[src/rtl/pbit_decode_pkg.sv]
// Shared types and helpers for the p-bit sample decoder.
// Holds the FSM state type, default widths and the majority compare.
package pbit_decode_pkg;

    localparam int unsigned NBITS_DEF = 4;
    localparam int unsigned CNT_W_DEF = 16;

    // Widest counter the decision compare supports.
    localparam int unsigned CNT_W_MAX = 32;

    typedef enum logic [1:0] {
        ST_IDLE   = 2'd0,
        ST_SETTLE = 2'd1,
        ST_ACCUM  = 2'd2,
        ST_DONE   = 2'd3
    } dec_state_e;

    // Majority decision: 1 iff 2*count > win, evaluated one bit wider
    // than the counters so the doubling cannot wrap. Ties decide 0.
    function automatic logic decide(
        input logic [CNT_W_MAX-1:0] count,
        input logic [CNT_W_MAX-1:0] win
    );
        logic [CNT_W_MAX:0] dbl;
        logic [CNT_W_MAX:0] lim;
        dbl = {count, 1'b0};
        lim = {1'b0, win};
        return dbl > lim;
    endfunction

endpackage

[src/rtl/pbit_bit_counter.sv]
// One-bit ones counter with a registered majority decision.
// The decision is captured on the final sample of a window.
module pbit_bit_counter
    import pbit_decode_pkg::*;
#(
    parameter int unsigned CNT_W = CNT_W_DEF
) (
    input  logic             clk,
    input  logic             reset,
    input  logic             clear_i,
    input  logic             en_i,
    input  logic             bit_i,
    input  logic             last_i,
    input  logic [CNT_W-1:0] win_i,
    output logic             dec_o
);

    logic [CNT_W-1:0] cnt_q;
    logic [CNT_W-1:0] cnt_d;
    logic             dec_q;
    logic             dec_d;

    // Count ones while enabled; on the last sample decide from the
    // count that includes this sample. Clearing leaves the decision.
    always_comb begin
        cnt_d = cnt_q;
        dec_d = dec_q;
        if (clear_i) begin
            cnt_d = '0;
        end else if (en_i) begin
            cnt_d = cnt_q + CNT_W'(bit_i);
            if (last_i) begin
                dec_d = decide(CNT_W_MAX'(cnt_d), CNT_W_MAX'(win_i));
            end
        end
    end

    // Counter and decision registers.
    always_ff @(posedge clk or posedge reset) begin
        if (reset) begin
            cnt_q <= '0;
            dec_q <= 1'b0;
        end else begin
            cnt_q <= cnt_d;
            dec_q <= dec_d;
        end
    end

    assign dec_o = dec_q;

endmodule

[src/rtl/pbit_sample_decoder.sv]
// Majority decoder for stochastic p-bit adder outputs.
// Discards a burn-in period, then votes each bit over a window.
module pbit_sample_decoder
    import pbit_decode_pkg::*;
#(
    parameter int unsigned NBITS = NBITS_DEF,
    parameter int unsigned CNT_W = CNT_W_DEF
) (
    input  logic             clk,
    input  logic             reset,
    input  logic             start,
    input  logic             abort,
    input  logic [CNT_W-1:0] window,
    input  logic [CNT_W-1:0] burn_in,
    input  logic [NBITS-1:0] a_in,
    input  logic [NBITS-1:0] b_in,
    input  logic [NBITS-1:0] s_in,
    input  logic             ovf_in,
    output logic             busy,
    output logic             out_valid,
    input  logic             out_ready,
    output logic [NBITS-1:0] a_dec,
    output logic [NBITS-1:0] b_dec,
    output logic [NBITS-1:0] s_dec,
    output logic             ovf_dec
);

    localparam int unsigned NB = 3 * NBITS + 1;

    dec_state_e       state_q;
    dec_state_e       state_d;
    logic [CNT_W-1:0] win_q;
    logic [CNT_W-1:0] win_d;
    logic [CNT_W-1:0] burn_q;
    logic [CNT_W-1:0] burn_d;
    logic [CNT_W-1:0] settle_q;
    logic [CNT_W-1:0] settle_d;
    logic [CNT_W-1:0] samp_q;
    logic [CNT_W-1:0] samp_d;

    logic [CNT_W-1:0] w_eff;
    logic             settle_done;
    logic             samp_last;
    logic             cnt_clr;
    logic             cnt_en;
    logic [NB-1:0]    smp_vec;
    logic [NB-1:0]    dec_vec;

    // A zero window still takes one sample.
    assign w_eff = (win_q == '0) ? CNT_W'(1) : win_q;

    // SETTLE is only entered with a non-zero burn-in.
    assign settle_done = (settle_q == burn_q - CNT_W'(1));
    assign samp_last   = (samp_q == w_eff - CNT_W'(1));

    // State register.
    always_ff @(posedge clk or posedge reset) begin
        if (reset) begin
            state_q <= ST_IDLE;
        end else begin
            state_q <= state_d;
        end
    end

    // Next-state logic; abort overrides everything.
    always_comb begin
        state_d = state_q;
        if (abort) begin
            state_d = ST_IDLE;
        end else begin
            unique case (state_q)
                ST_IDLE: begin
                    if (start) begin
                        if (burn_in == '0) begin
                            state_d = ST_ACCUM;
                        end else begin
                            state_d = ST_SETTLE;
                        end
                    end
                end
                ST_SETTLE: begin
                    if (settle_done) begin
                        state_d = ST_ACCUM;
                    end
                end
                ST_ACCUM: begin
                    if (samp_last) begin
                        state_d = ST_DONE;
                    end
                end
                ST_DONE: begin
                    if (out_ready) begin
                        state_d = ST_IDLE;
                    end
                end
                default: state_d = ST_IDLE;
            endcase
        end
    end

    // Outputs decoded from the registered state only.
    always_comb begin
        busy      = (state_q != ST_IDLE);
        out_valid = (state_q == ST_DONE);
    end

    // Run parameters, burn-in and sample counters, bit-counter controls.
    always_comb begin
        win_d    = win_q;
        burn_d   = burn_q;
        settle_d = settle_q;
        samp_d   = samp_q;
        cnt_clr  = 1'b0;
        cnt_en   = 1'b0;
        if (abort) begin
            settle_d = '0;
            samp_d   = '0;
            cnt_clr  = 1'b1;
        end else begin
            unique case (state_q)
                ST_IDLE: begin
                    if (start) begin
                        win_d    = window;
                        burn_d   = burn_in;
                        settle_d = '0;
                        samp_d   = '0;
                        cnt_clr  = 1'b1;
                    end
                end
                ST_SETTLE: begin
                    settle_d = settle_q + CNT_W'(1);
                end
                ST_ACCUM: begin
                    samp_d = samp_q + CNT_W'(1);
                    cnt_en = 1'b1;
                end
                default: begin
                end
            endcase
        end
    end

    // Latched run parameters and progress counters.
    always_ff @(posedge clk or posedge reset) begin
        if (reset) begin
            win_q    <= '0;
            burn_q   <= '0;
            settle_q <= '0;
            samp_q   <= '0;
        end else begin
            win_q    <= win_d;
            burn_q   <= burn_d;
            settle_q <= settle_d;
            samp_q   <= samp_d;
        end
    end

    assign smp_vec = {ovf_in, s_in, b_in, a_in};

    for (genvar i = 0; i < NB; i++) begin : g_bit
        pbit_bit_counter #(
            .CNT_W(CNT_W)
        ) u_cnt (
            .clk    (clk),
            .reset  (reset),
            .clear_i(cnt_clr),
            .en_i   (cnt_en),
            .bit_i  (smp_vec[i]),
            .last_i (samp_last),
            .win_i  (w_eff),
            .dec_o  (dec_vec[i])
        );
    end

    assign a_dec   = dec_vec[NBITS-1:0];
    assign b_dec   = dec_vec[2*NBITS-1:NBITS];
    assign s_dec   = dec_vec[3*NBITS-1:2*NBITS];
    assign ovf_dec = dec_vec[3*NBITS];

endmodule

[config.mk]
export PLATFORM = ihp-sg13g2
export DESIGN_NAME = pbit_sample_decoder
export DESIGN_NICKNAME = d
export VERILOG_FILES = /design/src/rtl/pbit_decode_pkg.sv /design/src/rtl/pbit_bit_counter.sv /design/src/rtl/pbit_sample_decoder.sv
export SDC_FILE = /design/constraint.sdc
export NUM_CORES = 1
export LEC_CHECK = 0
export BUFFER_PORTS_ARGS = -buffer_cell sg13g2_buf_1
export CAP_MARGIN = 5
export CORE_AREA = 18 18 271 274
export CTS_CLUSTER_DIAMETER = 100
export DETAILED_ROUTE_END_ITERATION = 10
export DIE_AREA = 0 0 289 292
export GPL_TIMING_DRIVEN = 1
export HOLD_SLACK_MARGIN = 0.06
export PLACE_DENSITY = 0.88
export SLEW_MARGIN = 20
export SYNTH_ARGS = -nofsm -noshare
export SYNTH_HDL_FRONTEND = slang
export SYNTH_SLANG_ARGS = --single-unit
[constraint.sdc]
create_clock -name clk -period 15.16 [get_ports clk]
set_clock_uncertainty 0.2 [all_clocks]
set_input_delay 0.758 -clock clk [delete_from_list [all_inputs] [get_ports clk]]
set_output_delay 0.758 -clock clk [all_outputs]
set_load 0.02 [all_outputs]
After elaboration in Yosys (flattened, before gate mapping)
Index checks and enable logic that the tools add are counted.
{"block": "totals", "wordCells": 128, "register_bits": 287, "out_inout_bits": 15, "inputBits": 50}
{"block": "op_classes", "muxes": 44, "bitwise_logic": 2, "add_sub_neg": 17, "n_eq_ne": 9, "n_lt_le_gt_ge": 13, "n_reduce_logical": 12}
{"op": "16-bit 2-to-1 mux", "n": 30}
{"op": "17-bit by 16-bit greater-than comparator with 1-bit output", "n": 13}
{"op": "16-bit by 1-bit adder with 16-bit output", "n": 13}
{"op": "16-bit one-hot mux with 2 select lines", "n": 2}
{"op": "16-bit by 1-bit adder with 16-bit output (second input constant)", "n": 2}
{"op": "16-bit equality test", "n": 2}
{"op": "16-bit logical NOT", "n": 2}
{"op": "16-bit by 1-bit subtractor with 16-bit output (second input constant)", "n": 2}
{"op": "2-bit 2-to-1 mux", "n": 6}
{"op": "2-bit one-hot mux with 4 select lines", "n": 1}
{"op": "3-bit by 2-bit inequality test with 1-bit output (second input constant)", "n": 2}
{"op": "3-bit inequality test (second input constant)", "n": 2}
{"op": "3-bit AND reduction", "n": 2}
{"op": "3-bit nonzero test", "n": 2}
{"op": "1-bit 2-to-1 mux", "n": 5}
{"op": "2-bit equality test (second input constant)", "n": 2}
{"op": "2-bit AND reduction", "n": 2}
{"op": "4-bit AND reduction", "n": 1}
{"op": "2-bit nonzero test", "n": 2}
{"op": "2-bit by 1-bit equality test with 1-bit output (second input constant)", "n": 1}
{"op": "2-bit logical NOT", "n": 1}
{"op": "1-bit NOT", "n": 2}

Logic depth before layout (Yosys ltp)
Gate-level depths: netlist of run 1.
{"block": "logic_depth", "word_depth": 7, "mapped_depth": 18, "depth_no_buf": 11}

Modules after synthesis
From an unflattened synthesis of run 1, not the netlist that was laid out.
{"block": "hier_totals", "cells_unflattened": 3297, "hier_area_um2": 43453.1}
{"module": "pbit_bit_counter", "seq_area_each_um2": 832.8, "area_per_inst_um2": 2754.0, "cells_per_inst": 218, "n_inst": 13}
{"module": "pbit_sample_decoder", "seq_area_each_um2": 3233.3, "area_per_inst_um2": 7651.2, "cells_per_inst": 463, "n_inst": 1}

Least setup slack after synthesis of run 1
No wires, ideal clock.
{"block": "synth_path", "kind": "input-to-reg", "start": "input port ovf_in", "end": "register g_bit[12].u_cnt.dec_q", "path_stages": 18, "slack_ns": 12.429, "t_required_ns": 14.843, "arrival_ns": 2.414, "setup_ns": 0.117, "n_path_buf": 7, "path_cell_list": "buf_8 nand3_1 buf_4 nor3_2 buf_8 and3_1 buf_8 and3_1 buf_4 and4_1 buf_2 and2_1 buf_8 o21ai_1 a21oi_2 a221oi_1 a221oi_1 a21o_1"}
{"block": "synth_via", "elab_chain_cells": 2}
{"element": "from (decl)", "line_no": "pbit_sample_decoder.sv:18", "rtl": "input logic ovf_in,"}
{"element": "16-bit by 1-bit adder with 16-bit output", "line_no": "pbit_bit_counter.sv:31", "rtl": "cnt_d = cnt_q + CNT_W'(bit_i);"}
{"element": "17-bit by 16-bit greater-than comparator with 1-bit output", "line_no": "pbit_decode_pkg.sv:28", "rtl": "return dbl > lim;"}
{"element": "to (signal assigned)", "line_no": "pbit_bit_counter.sv:42", "rtl": "dec_q <= 1'b0;"}
{"element": "to (signal assigned)", "line_no": "pbit_bit_counter.sv:45", "rtl": "dec_q <= dec_d;"}
{"element": "to (decl)", "line_no": "pbit_bit_counter.sv:20", "rtl": "logic dec_q;"}
No other way between the ends.
A chain may end at the register's enable or synchronous reset.

Final worst setup path of run 1
{"block": "layout_path", "start": "register win_q[15]", "end": "register g_bit[7].u_cnt.dec_q"}
{"block": "layout_via", "elab_chain_cells": 5, "elab_cells_between_ends": 6, "cone_classes": "add/sub (1); order compare (1); eq/ne (1); mux (1); reduce/logical (2)"}
{"element": "from (decl)", "line_no": "pbit_sample_decoder.sv:32", "rtl": "logic [CNT_W-1:0] win_q;"}
{"element": "from (signal assigned)", "line_no": "pbit_sample_decoder.sv:151", "rtl": "win_q <= win_d;"}
{"element": "16-bit logical NOT", "line_no": "pbit_sample_decoder.sv:50", "rtl": "assign w_eff = (win_q == '0) ? CNT_W'(1) : win_q;"}
{"element": "16-bit 2-to-1 mux *", "line_no": "pbit_sample_decoder.sv:50"}
{"element": "16-bit by 1-bit subtractor with 16-bit output", "line_no": "pbit_sample_decoder.sv:54", "rtl": "assign samp_last = (samp_q == w_eff - CNT_W'(1));"}
{"element": "16-bit equality test", "line_no": "pbit_sample_decoder.sv:54"}
{"element": "3-bit AND reduction (no line)"}
{"element": "to (signal assigned)", "line_no": "pbit_bit_counter.sv:42"}
{"element": "to (signal assigned)", "line_no": "pbit_bit_counter.sv:45"}
{"element": "to (decl)", "line_no": "pbit_bit_counter.sv:20"}
Every way passes the cells marked *; elsewhere a longest branch is shown, timed or not.

==> qor.yml, run 1 <==
min_path:
  holdPathEnd: "g_bit[10].u_cnt.dec_o$_DFFE_PP0P_"
  hold_depth: 2
  min_path_type: "reg2reg"
  hold_start: "g_bit[10].u_cnt.dec_o$_DFFE_PP0P_"
die:
  taps: 0
  core_um2: 63900
  placementRows: 67
  die-area_um2: 84400
  initial_core_util_pct: 68.0
  die_w_um: 289
  ioPinCount: 65
  die_h_um: 292
place:
  globalplace.congestion: 0.525
  hpwl_um: 67600
  dpl_worst_slack_ns: 11.93
  io_buffers: 64
  place_area_um2: 40700
  place_inst: 3099
power:
  swShare_pct: 21.3
  combPwrFrac_pct: 12.7
  power_switching_mw: 0.420
  p_leak_nw: 1560
  p_per_area_nw_per_um2: 46.3
  peakVddDrop_uv: 1430
  p_seq_share_pct: 53.7
  power_frac_clock_pct: 33.6
  p_total_mw: 1.98
  p_int_mw: 1.55
clocking:
  root_buffer: "buf_8"
  cts_setup_buffers: 0
  hold_buffers: 0
  clk_pin_slew_ns: 0.03
  cts_max_path_buffers: 3
  cts_buffers: 45
  numClockSinks: 287
  clock_latency_ns: 0.32
  cts_resized: 0
  cts_tree: "done"
  htree_levels: 3
yosys:
  synth_fp_nets: 3340
  syn_inst: 3290
  yosysTopAreaCell: "dfrbpq_1"
  ys_dominant_reg_cell: "dfrbpq_1"
  synth_top_area_share_pct: 32.3
  yosys_warnings: 1
  synth_cell_type_count: 39
  ys_ff_latch: 287
  netlist_area_um2: 43500
  avgSynthCellArea_um2: 13.2
  yosysSeqAreaShare_pct: 32.3
  netlist_top_cells_area: "dfrbpq_1 32%, o21ai_1 10%, buf_1 5.5%"
global_route:
  antenna_found_initial: 0
  grt_util_metal3_pct: 21.3
  grt_pass1_wl_um: 140000
  use_metal4_pct: 0.708
  grt_usage_pct: 13.3
  grt_use_metal2_pct: 32.3
  grt_overflow: 0
  busiest_layer: "Metal2"
  grt_max_degree: 9
  first_global_vias: 21851
sta:
  finalSetupViolations: 0
  slew_headroom_pct: 79.2
  period_minus_slack_ns: 3.18
  final.setup.tns_ns: 0
  tightest_slew_ns: 0.523
  period_share_pct: 21.0
  rsz0062_at_grt: "false"
  finalWorstSetupSlack_ns: 11.98
  hold_viol_final: 0
  fmax_mhz: 314
  drv_fanout: 0
  final-max-slew-violation-count: 0
layout:
  drive_gt1_share_pct: 3.14
  design.final.nets: 3196
  finalInstanceArea_um2: 42700
  fin_cells: 3149
  final_cell_mix: "486 x o21ai_1, 349 x buf_1, 297 x nand2_1"
  insertedDiodeCount: 0
  area_growth_pct: -1.82
  layout_commonest_cell: "o21ai_1"
detailed_routing:
  drtAntennaViolNets: 0
  first_pass_iters: 5
  drt-initial-drc-count: 1860
  vias_per_cell: 7.34
  routed_wl_um: 87800
  wl_per_cell_um: 27.9
  vias: 23110
  drc: 0
status:
  status: "completed"
setup_path:
  cpMaxStageDelayCell: "o21ai_1"
  worstRegToRegCells: 12
  reg2reg_from: "win_q[15]$_DFFE_PP0P_"
  path_delay_family: "simple AND/OR/NAND/NOR gates"
  slowest_delay_ns: 0.33
  critPathMaxFanout: 8
  worst-path-buf-inv: 2
  end_kind: "flop"
  cp_common_cell: "nand2b_1"
  startpoint_type: "flop"
  critPathKind: "reg2reg"
  worstPathCellList: "inv_1, nand3b_1, o21ai_1, a221oi_1, nand2b_1, nor3_1, and4_1, and2_2, buf_1, nand2_2, nor4_2, nand2b_1"
  r2r_slack_ns: 11.98
  worstPathRequired_ns: 15.15
  timing.rr.end: "g_bit[7].u_cnt.dec_o$_DFFE_PP0P_"
  cp.arrival_ns: 3.17
job:
  drv_cap: 0
## routing by layer
layer | vias to the layer above | part of all wire [%] | routed length (µm)
Metal3 | 1196 | 45 | 39700
Metal4 | 22 | 8.0 | 6990
Metal5 | - | 0.32 | 279
Metal1 | 11103 | - | -
Metal2 | 10789 | 46 | 40800
## worst reg2reg max path, stage by stage, from the launching register on
cell	delay [ns]
dfrbpq_1	0.29
inv_1	0.26
nand3b_1	0.32
o21ai_1	0.33
a221oi_1	0.14
nand2b_1	0.12
nor3_1	0.19
and4_1	0.33
and2_2	0.22
buf_1	0.24
nand2_2	0.13
nor4_2	0.18
nand2b_1	0.12
## cells in the mapped netlist, drive strengths merged, types with 47 or more instances
cell	number
nor3	127
nor4	47
nand2	302
nand2b	63
xor2	65
and2	91
a221oi	68
a21o	106
nor2	228
or2	47
nand4	69
dfrbpq	287
nand3	157
buf	540
a21oi	173
xnor2	74
a22oi	58
o21ai	486
mux2	49
inv	111
## cells by family after synthesis
family	count (synthesis)	synth area share, %
compound gates	891	20.6
xor+xnor	139	4.64
buf+inv	651	13.7
flops	287	32.3
mux	50	2.13
simple gates	1272	26.6
## power by group through the flow
stage	Clock [mW]	Combinational, mW	Sequential (mW)
6_report	0.664	0.252	1.06
5_1_grt	0.688	0.274	1.06
4_1_cts	0.659	0.246	1.06
3_5_place_dp	0	0.244	1.07
3_3_place_gp	0	0.234	1.07
2_1_floorplan	0	0.193	1.07
## through the flow
stage / hold WS (ns) / util, %
final: 0.0843 / 66.8
after global routing: 0.103 / 66.8
after CTS: 0.0898 / 66.8
after detailed placement: 0.0826 / 63.6
after global placement: 0.0748 / 63.6
after floorplan: 0.0602 / -
## sequential cells by signal (all words and copies together) (netlist names)
| register | cells |
|---|---|
| burn_q | 16 |
| g_bit.u_cnt.cnt_q | 208 |
| g_bit.u_cnt.dec_o | 13 |
| samp_q | 16 |
| settle_q | 16 |
| state_q | 2 |
| win_q | 16 |
## layout make-up
cell class / count / area [µm²]
Clock buffer: 49 / 2030
Timing Repair Buffer: 349 / 2530
Inverter: 111 / 610
Sequential cell: 287 / 14100
Clock inverter: 1 / 5.44
Fill cell: 3121 / 21200
Multi-Input combinational cell: 2352 / 23500
## worst max path at each step
stage	startpoint	end	slack, ns	cells after the start
final	win_q[15]$_DFFE_PP0P_	g_bit[7].u_cnt.dec_o$_DFFE_PP0P_	11.98	12
after CTS	win_q[15]$_DFFE_PP0P_	g_bit[7].u_cnt.dec_o$_DFFE_PP0P_	12.07	12
after global placement	b_in[2]	g_bit[6].u_cnt.dec_o$_DFFE_PP0P_	12.09	12
after global routing	win_q[15]$_DFFE_PP0P_	g_bit[7].u_cnt.dec_o$_DFFE_PP0P_	11.82	12
after floorplan	reset	burn_q[0]$_DFFE_PP0P_	9.15	1
after detailed placement	b_in[2]	g_bit[6].u_cnt.dec_o$_DFFE_PP0P_	11.93	12
Note: power is estimated with default switching activity, not from simulation.
==> run 2, diff against run 1 <==
Settings changed: CORE_AREA 18 18 271 274 to 18 18 280 283, DIE_AREA 0 0 289 292 to 0 0 298 301, PLACE_DENSITY 0.88 to 0.82.
Clock period 15.16 ns to 3.1 ns, I/O delays scaled along.
==> run 2 against run 1 <==
Effect of this change: worst hold slack about the same; cell area increased by 2.5%; combinational power increased to 5.2 times the previous value; routed wire length increased by 4.5%; register-to-register slack got worse by 12 ns; critical endpoint is now state_q[0]$_DFFE_PP0P_; clock power increased to 5.0 times the previous value; setup slack got worse by 12 ns; cell count increased by 2.3%; non-clock buffer count increased by 73; global-route usage decreased by 0.11 points.
==> qor.yml, run 2 (synthesized netlist as in run 1, its figures left out) <==
status:
  status: "completed"
die:
  ioPinCount: 65  # unchanged
  initial_core_util_pct: 63.7  # -4.3 points
  core_um2: 68200  # +6.7%
  placementRows: 69  # +3.0%
  die_h_um: 301  # +3.1%
  taps: 0  # unchanged
  die_w_um: 298  # +3.1%
  die-area_um2: 89700  # +6.3%
setup_path:
  cpMaxStageDelayCell: "dlygate4sd3_1"
  slowest_delay_ns: 0.41  # +0.08 ns
  critPathMaxFanout: 8  # unchanged
  worst-path-buf-inv: 1  # -1
  critPathKind: "reg2reg"
  startpoint_type: "flop"
  setup.worst_path.start: "win_q[11]$_DFFE_PP0P_"
  reg2reg_from: "win_q[11]$_DFFE_PP0P_"
  worstPathCellList: "or4_1, nand3b_1, o21ai_1, a221oi_1, nand2b_1, nor3_1, and4_1, a221oi_1, nor3_1, dlygate4sd3_1"
  cp.arrival_ns: 2.80  # -0.37 ns
  end_kind: "flop"
  path_delay_family: "simple AND/OR/NAND/NOR gates"
  worstPathRequired_ns: 3.10  # -12.05 ns
layout:
  area_growth_pct: 0.663
  insertedDiodeCount: 0  # unchanged
  finalInstanceArea_um2: 43800  # +2.5%
  drive_gt1_share_pct: 3.32  # +0.18 points
  fin_cells: 3223  # +2.3%
  design.final.nets: 3270  # +2.3%
  final_cell_mix: "486 x o21ai_1, 366 x buf_1, 297 x nand2_1"
  regMostFlops: "g_bit.u_cnt.cnt_q"
  layout.area.seq_um2: 14100  # unchanged
  layout_commonest_cell: "o21ai_1"
  multi_input_comb_area_um2: 23500  # unchanged
  fill_cells: 3503  # +12%
  largest_reg_flops: 208  # unchanged
sta:
  period_share_pct: 90.5  # +70 points
  final.setup.tns_ns: 0  # unchanged
  rsz0062_at_grt: "false"
  finalWorstSetupSlack_ns: 0.293  # -11.68 ns
  period_minus_slack_ns: 2.81  # -0.377 ns
  finalSetupViolations: 0  # unchanged
  drv_fanout: 0  # unchanged
  hold_viol_final: 0  # unchanged
  tightest_slew_ns: 0.533  # +0.0103 ns
  final-max-slew-violation-count: 0  # unchanged
  fmax_mhz: 356  # +13%
  slew_headroom_pct: 78.7  # -0.41 points
clocking:
  cts_resized: 0  # unchanged
  cts_tree: "done"
  cts_buffers: 46  # +2.2%
  clk_pin_slew_ns: 0.03  # about the same
  cts_setup_buffers: 0  # unchanged
  hold_buffers: 51  # +51
  cts_max_path_buffers: 3  # unchanged
  htree_levels: 3  # unchanged
  clock_latency_ns: 0.32  # about the same
  root_buffer: "buf_8"
  numClockSinks: 287  # unchanged
place:
  place_area_um2: 40800  # +0.46%
  place_inst: 3121  # +0.71%
  globalplace.congestion: 0.513  # -2.4%
  dpl_worst_slack_ns: 0.374  # -11.56 ns
  hpwl_um: 70400  # +4.1%
  io_buffers: 64  # unchanged
power:
  power_frac_clock_pct: 33.9  # +0.3 points
  p_leak_nw: 1760  # +13%
  power_switching_mw: 2.08  # +390%
  combPwrFrac_pct: 13.3  # +0.6 points
  p_int_mw: 7.71  # +400%
  peakVddDrop_uv: 8590  # +500%
  p_per_area_nw_per_um2: 224  # +380%
  swShare_pct: 21.2  # -0.052 points
  p_seq_share_pct: 52.8  # -0.9 points
detailed_routing:
  vias_per_cell: 7.23  # -1.5%
  drtAntennaViolNets: 0  # unchanged
  drt-initial-drc-count: 1867  # +0.38%
  routed_wl_um: 91800  # +4.5%
  drc: 0  # unchanged
  vias: 23302  # +0.83%
  first_pass_iters: 5  # unchanged
  wl_per_cell_um: 28.5  # +2.1%
global_route:
  first_global_vias: 22209  # +1.6%
  grt_overflow: 0  # unchanged
  grt_max_degree: 9  # unchanged
  antenna_found_initial: 0  # unchanged
  grt_usage_pct: 13.1  # -0.11 points
  grt_pass1_wl_um: 146000  # +4.0%
min_path:
  min_path_type: "reg2reg"
  hold_start: "g_bit[9].u_cnt.dec_o$_DFFE_PP0P_"
job:
  drv_cap: 0  # unchanged
==> run 2: through the flow <==
| stage | util, % | hold slack, ns | power [mW] |
|---|---|---|---|
| after global placement | 59.9 | 0.0821 | 6.39 |
| after global routing | 64.2 | 0.115 | 10.0 |
| final | 64.2 | 0.0842 | 9.79 |
| after detailed placement | 59.9 | 0.0858 | 6.43 |
| after CTS | 64.2 | 0.0925 | 9.75 |
| after floorplan | - | 0.0602 | 6.13 |
==> run 2: worst paths after layout <==
| kind | to | slack (ns) | cells after the start |
|---|---|---|---|
| max in group asynchronous | g_bit[10].u_cnt.cnt_q[15]$_DFFE_PP0P_ | 1.40 | 7 |
| hold / removal | g_bit[9].u_cnt.dec_o$_DFFE_PP0P_ | 0.08 | 2 |
| setup reg to reg | state_q[0]$_DFFE_PP0P_ | 0.29 | 10 |
| setup / recovery | state_q[0]$_DFFE_PP0P_ | 0.29 | 10 |
| min in group asynchronous | g_bit[9].u_cnt.cnt_q[6]$_DFFE_PP0P_ | 0.43 | 4 |
| hold reg to reg | g_bit[9].u_cnt.dec_o$_DFFE_PP0P_ | 0.08 | 2 |
==> run 2: layout make-up <==
| class | instances | area share, % |
|---|---|---|
| Multi-Input combinational cell | 2352 | 53.6 |
| Inverter | 111 | 1.40 |
| Sequential cell | 287 | 32.1 |
| Timing Repair Buffer | 422 | 8.11 |
| Clock buffer | 51 | 4.79 |
==> run 2: power groups by stage <==
stage	combinational [mW]	sequential [mW]	clock (mW)
finish	1.30	5.17	3.32
global route	1.42	5.17	3.45
CTS	1.28	5.16	3.31
detailed placement	1.23	5.21	0
global placement	1.19	5.20	0
floorplan	0.942	5.19	0
==> run 2: metal layers <==
layer	routed length [µm]	vias to the layer above	global-route usage [%]
Metal3	41300	1173	20.8
Metal2	43500	10830	32.4
Metal1	-	11280	-
Metal4	6820	19	0.675
Metal5	115	-	0.0305
==> run 2: worst min-delay path, cell delays in order, from the launching register on <==
cell and delay [ns]:
dfrbpq_1 0.18, nand2_1 0.04, o21ai_1 0.04
==> run 3, diff against run 2 <==
Settings changed: CTS_CLUSTER_DIAMETER 100 to 40, HOLD_SLACK_MARGIN 0.06 to 0.12.
==> run 3 against run 2 <==
Effect of this change: the flow now finishes with violations (max-fanout violations); clock-buffer cell count grew 57; clock power grew 100%; sequential power is essentially flat; first-iteration DRC count grew 12%; power grew 35%; worst hold slack gained 0.036 ns; register-to-register slack lost 0.02 ns; die area is the same; cell area grew 8.2%; cell count grew 4.3%; largest cell class unchanged; largest power group is now the clock network.
==> qor.yml, run 3 (synthesized netlist as in run 1, its figures left out) <==
layout:
  post-route-util_pct: 69.4  # +5.2 points
  regMostFlops: "g_bit.u_cnt.cnt_q"
  layout_commonest_cell: "o21ai_1"
  design.final.nets: 3352  # +2.5%
  insertedDiodeCount: 0  # unchanged
  fin_cells: 3361  # +4.3%
  final_cell_mix: "486 x o21ai_1, 366 x buf_1, 297 x nand2_1"
  drive_gt1_share_pct: 5.47  # +2.2 points
  area_growth_pct: 8.88
  largest_reg_flops: 208  # unchanged
setup_path:
  worstPathCellList: "or4_1, nand3b_1, o21ai_1, nor3_1, xnor2_1, nor4_2, and4_1, a221oi_1, nor3_1, dlygate4sd3_1"
  reg2reg_from: "win_q[11]$_DFFE_PP0P_"
  cpMaxStageDelayCell: "dlygate4sd3_1"
  worst-path-buf-inv: 1  # unchanged
  cp.arrival_ns: 2.91  # +0.11 ns
  startpoint_type: "flop"
  end_kind: "flop"
  setup.worst_path.start: "win_q[11]$_DFFE_PP0P_"
  critPathKind: "reg2reg"
  critPathMaxFanout: 8  # unchanged
  worstPathRequired_ns: 3.18  # +0.08 ns
  slowest_delay_ns: 0.42  # about the same
  path_delay_family: "simple AND/OR/NAND/NOR gates"
  cp_common_cell: "nor3_1"
detailed_routing:
  drt-initial-drc-count: 2082  # +12%
  wl_per_cell_um: 29.5  # +3.5%
  vias_per_cell: 7.31  # +1.2%
  routed_wl_um: 99000  # +7.9%
  drtAntennaViolNets: 0  # unchanged
  route.metal4.wl_um: 9430  # +38%
  drc: 0  # unchanged
  dr_wl_metal3_um: 42800  # +3.5%
  first_pass_iters: 5  # unchanged
  vias: 24580  # +5.5%
  wl_metal2_um: 46400  # +6.6%
clocking:
  cts_buffers: 83  # +80%
  clock_latency_ns: 0.41  # +0.09 ns
  clk_pin_slew_ns: 0.02  # about the same
  cts_resized: 0  # unchanged
  root_buffer: "buf_8"
  cts_tree: "done"
  numClockSinks: 287  # unchanged
  cts_setup_buffers: 0  # unchanged
  cts_max_path_buffers: 3  # unchanged
  hold_buffers: 96  # +88%
  htree_levels: 4  # +1
sta:
  period_minus_slack_ns: 2.82  # +0.0179 ns
  final-max-slew-violation-count: 0  # unchanged
  rsz0062_at_grt: "false"
  finalSetupViolations: 0  # unchanged
  fmax_mhz: 354  # -0.63%
  final.setup.tns_ns: 0  # unchanged
  period_share_pct: 91.1  # +0.58 points
  hold_viol_final: 0  # unchanged
  slew_headroom_pct: 79.8  # +1.1 points
  tightest_slew_ns: 0.505  # -0.0276 ns
  drv_fanout: 1  # +1
power:
  power_switching_mw: 2.74  # +32%
  p_total_mw: 13.2  # +35%
  combPwrFrac_pct: 10.3  # -3.0 points
  p_int_mw: 10.5  # +36%
  p_seq_share_pct: 39.2  # -14 points
  swShare_pct: 20.8  # -0.44 points
  power_frac_clock_pct: 50.5  # +17 points
  peakVddDrop_uv: 9150  # +6.6%
  p_leak_nw: 1650  # -5.8%
  p_per_area_nw_per_um2: 279  # +25%
die:
  placementRows: 69  # unchanged
  taps: 0  # unchanged
  core_um2: 68200  # unchanged
  die-area_um2: 89700  # unchanged
  die_h_um: 301  # unchanged
  die_w_um: 298  # unchanged
  ioPinCount: 65  # unchanged
  initial_core_util_pct: 63.7  # unchanged
status:
  status: "finished, violations left"
  violations: "max-fanout violations"
place:
  place_inst: 3121  # unchanged
  hpwl_um: 70400  # unchanged
  globalplace.congestion: 0.513  # unchanged
  io_buffers: 64  # unchanged
global_route:
  grt_max_degree: 17  # +8
  grt_overflow: 0  # unchanged
  grt_pass1_wl_um: 156000  # +6.8%
  antenna_found_initial: 0  # unchanged
  grt_usage_pct: 14.2  # +1.0 points
  first_global_vias: 23322  # +5.0%
job:
  drv_cap: 0  # unchanged
min_path:
  hold_start: "g_bit[6].u_cnt.cnt_q[15]$_DFFE_PP0P_"
  min_path_type: "reg2reg"
[run 3: changes by cell type in the layout (fill, tap and decap cells not counted)]
cell	delta
buf_16	+57
inv_2	+14
inv_1	+16
inv_4	+6
dlygate4sd3_1	+45
[run 3: metrics by stage]
stage                     area [µm²]  setup WS, ns  hold slack (ns)
after floorplan                43500        0.0898           0.0602
after global placement         40800         0.479           0.0821
after detailed placement       40800         0.374           0.0858
after CTS                      47400         0.362            0.121
after global routing           47400         0.142            0.130
final                          47400         0.275            0.120
[run 3: power groups by stage]
stage	sequential (mW)	clock, mW	combinational [mW]
floorplan	5.19	0	0.942
global placement	5.20	0	1.19
detailed placement	5.21	0	1.23
CTS	5.17	6.63	1.32
global route	5.18	6.83	1.47
finish	5.17	6.66	1.36
[run 3: final timing paths]
path	end	depth (start not counted)	slack (ns)
max	state_q[0]$_DFFE_PP0P_	10	0.28
min	g_bit[6].u_cnt.cnt_q[15]$_DFFE_PP0P_	1	0.12
max reg2reg	state_q[0]$_DFFE_PP0P_	10	0.28
min reg2reg	g_bit[6].u_cnt.cnt_q[15]$_DFFE_PP0P_	1	0.12
max in group asynchronous	g_bit[10].u_cnt.cnt_q[15]$_DFFE_PP0P_	7	1.47
min in group asynchronous	g_bit[9].u_cnt.cnt_q[6]$_DFFE_PP0P_	4	0.35
[run 3: layer usage]
layer | GRT usage (%) | share of wire, % | vias up
Metal1 | - | - | 11504
Metal2 | 35.3 | 47 | 11483
Metal3 | 21.6 | 43 | 1551
Metal4 | 1.36 | 9.5 | 42
Metal5 | 0.0724 | 0.46 | -
[run 3: cell type report]
cell class | count | area (µm²)
fillers | 3133 | 20900
multi-input cells | 2352 | 23500
repair buffers | 467 | 4280
clock buffers | 108 | 4680
inverters | 111 | 611
flip-flops and latches | 287 | 14100
clock inverters | 36 | 254
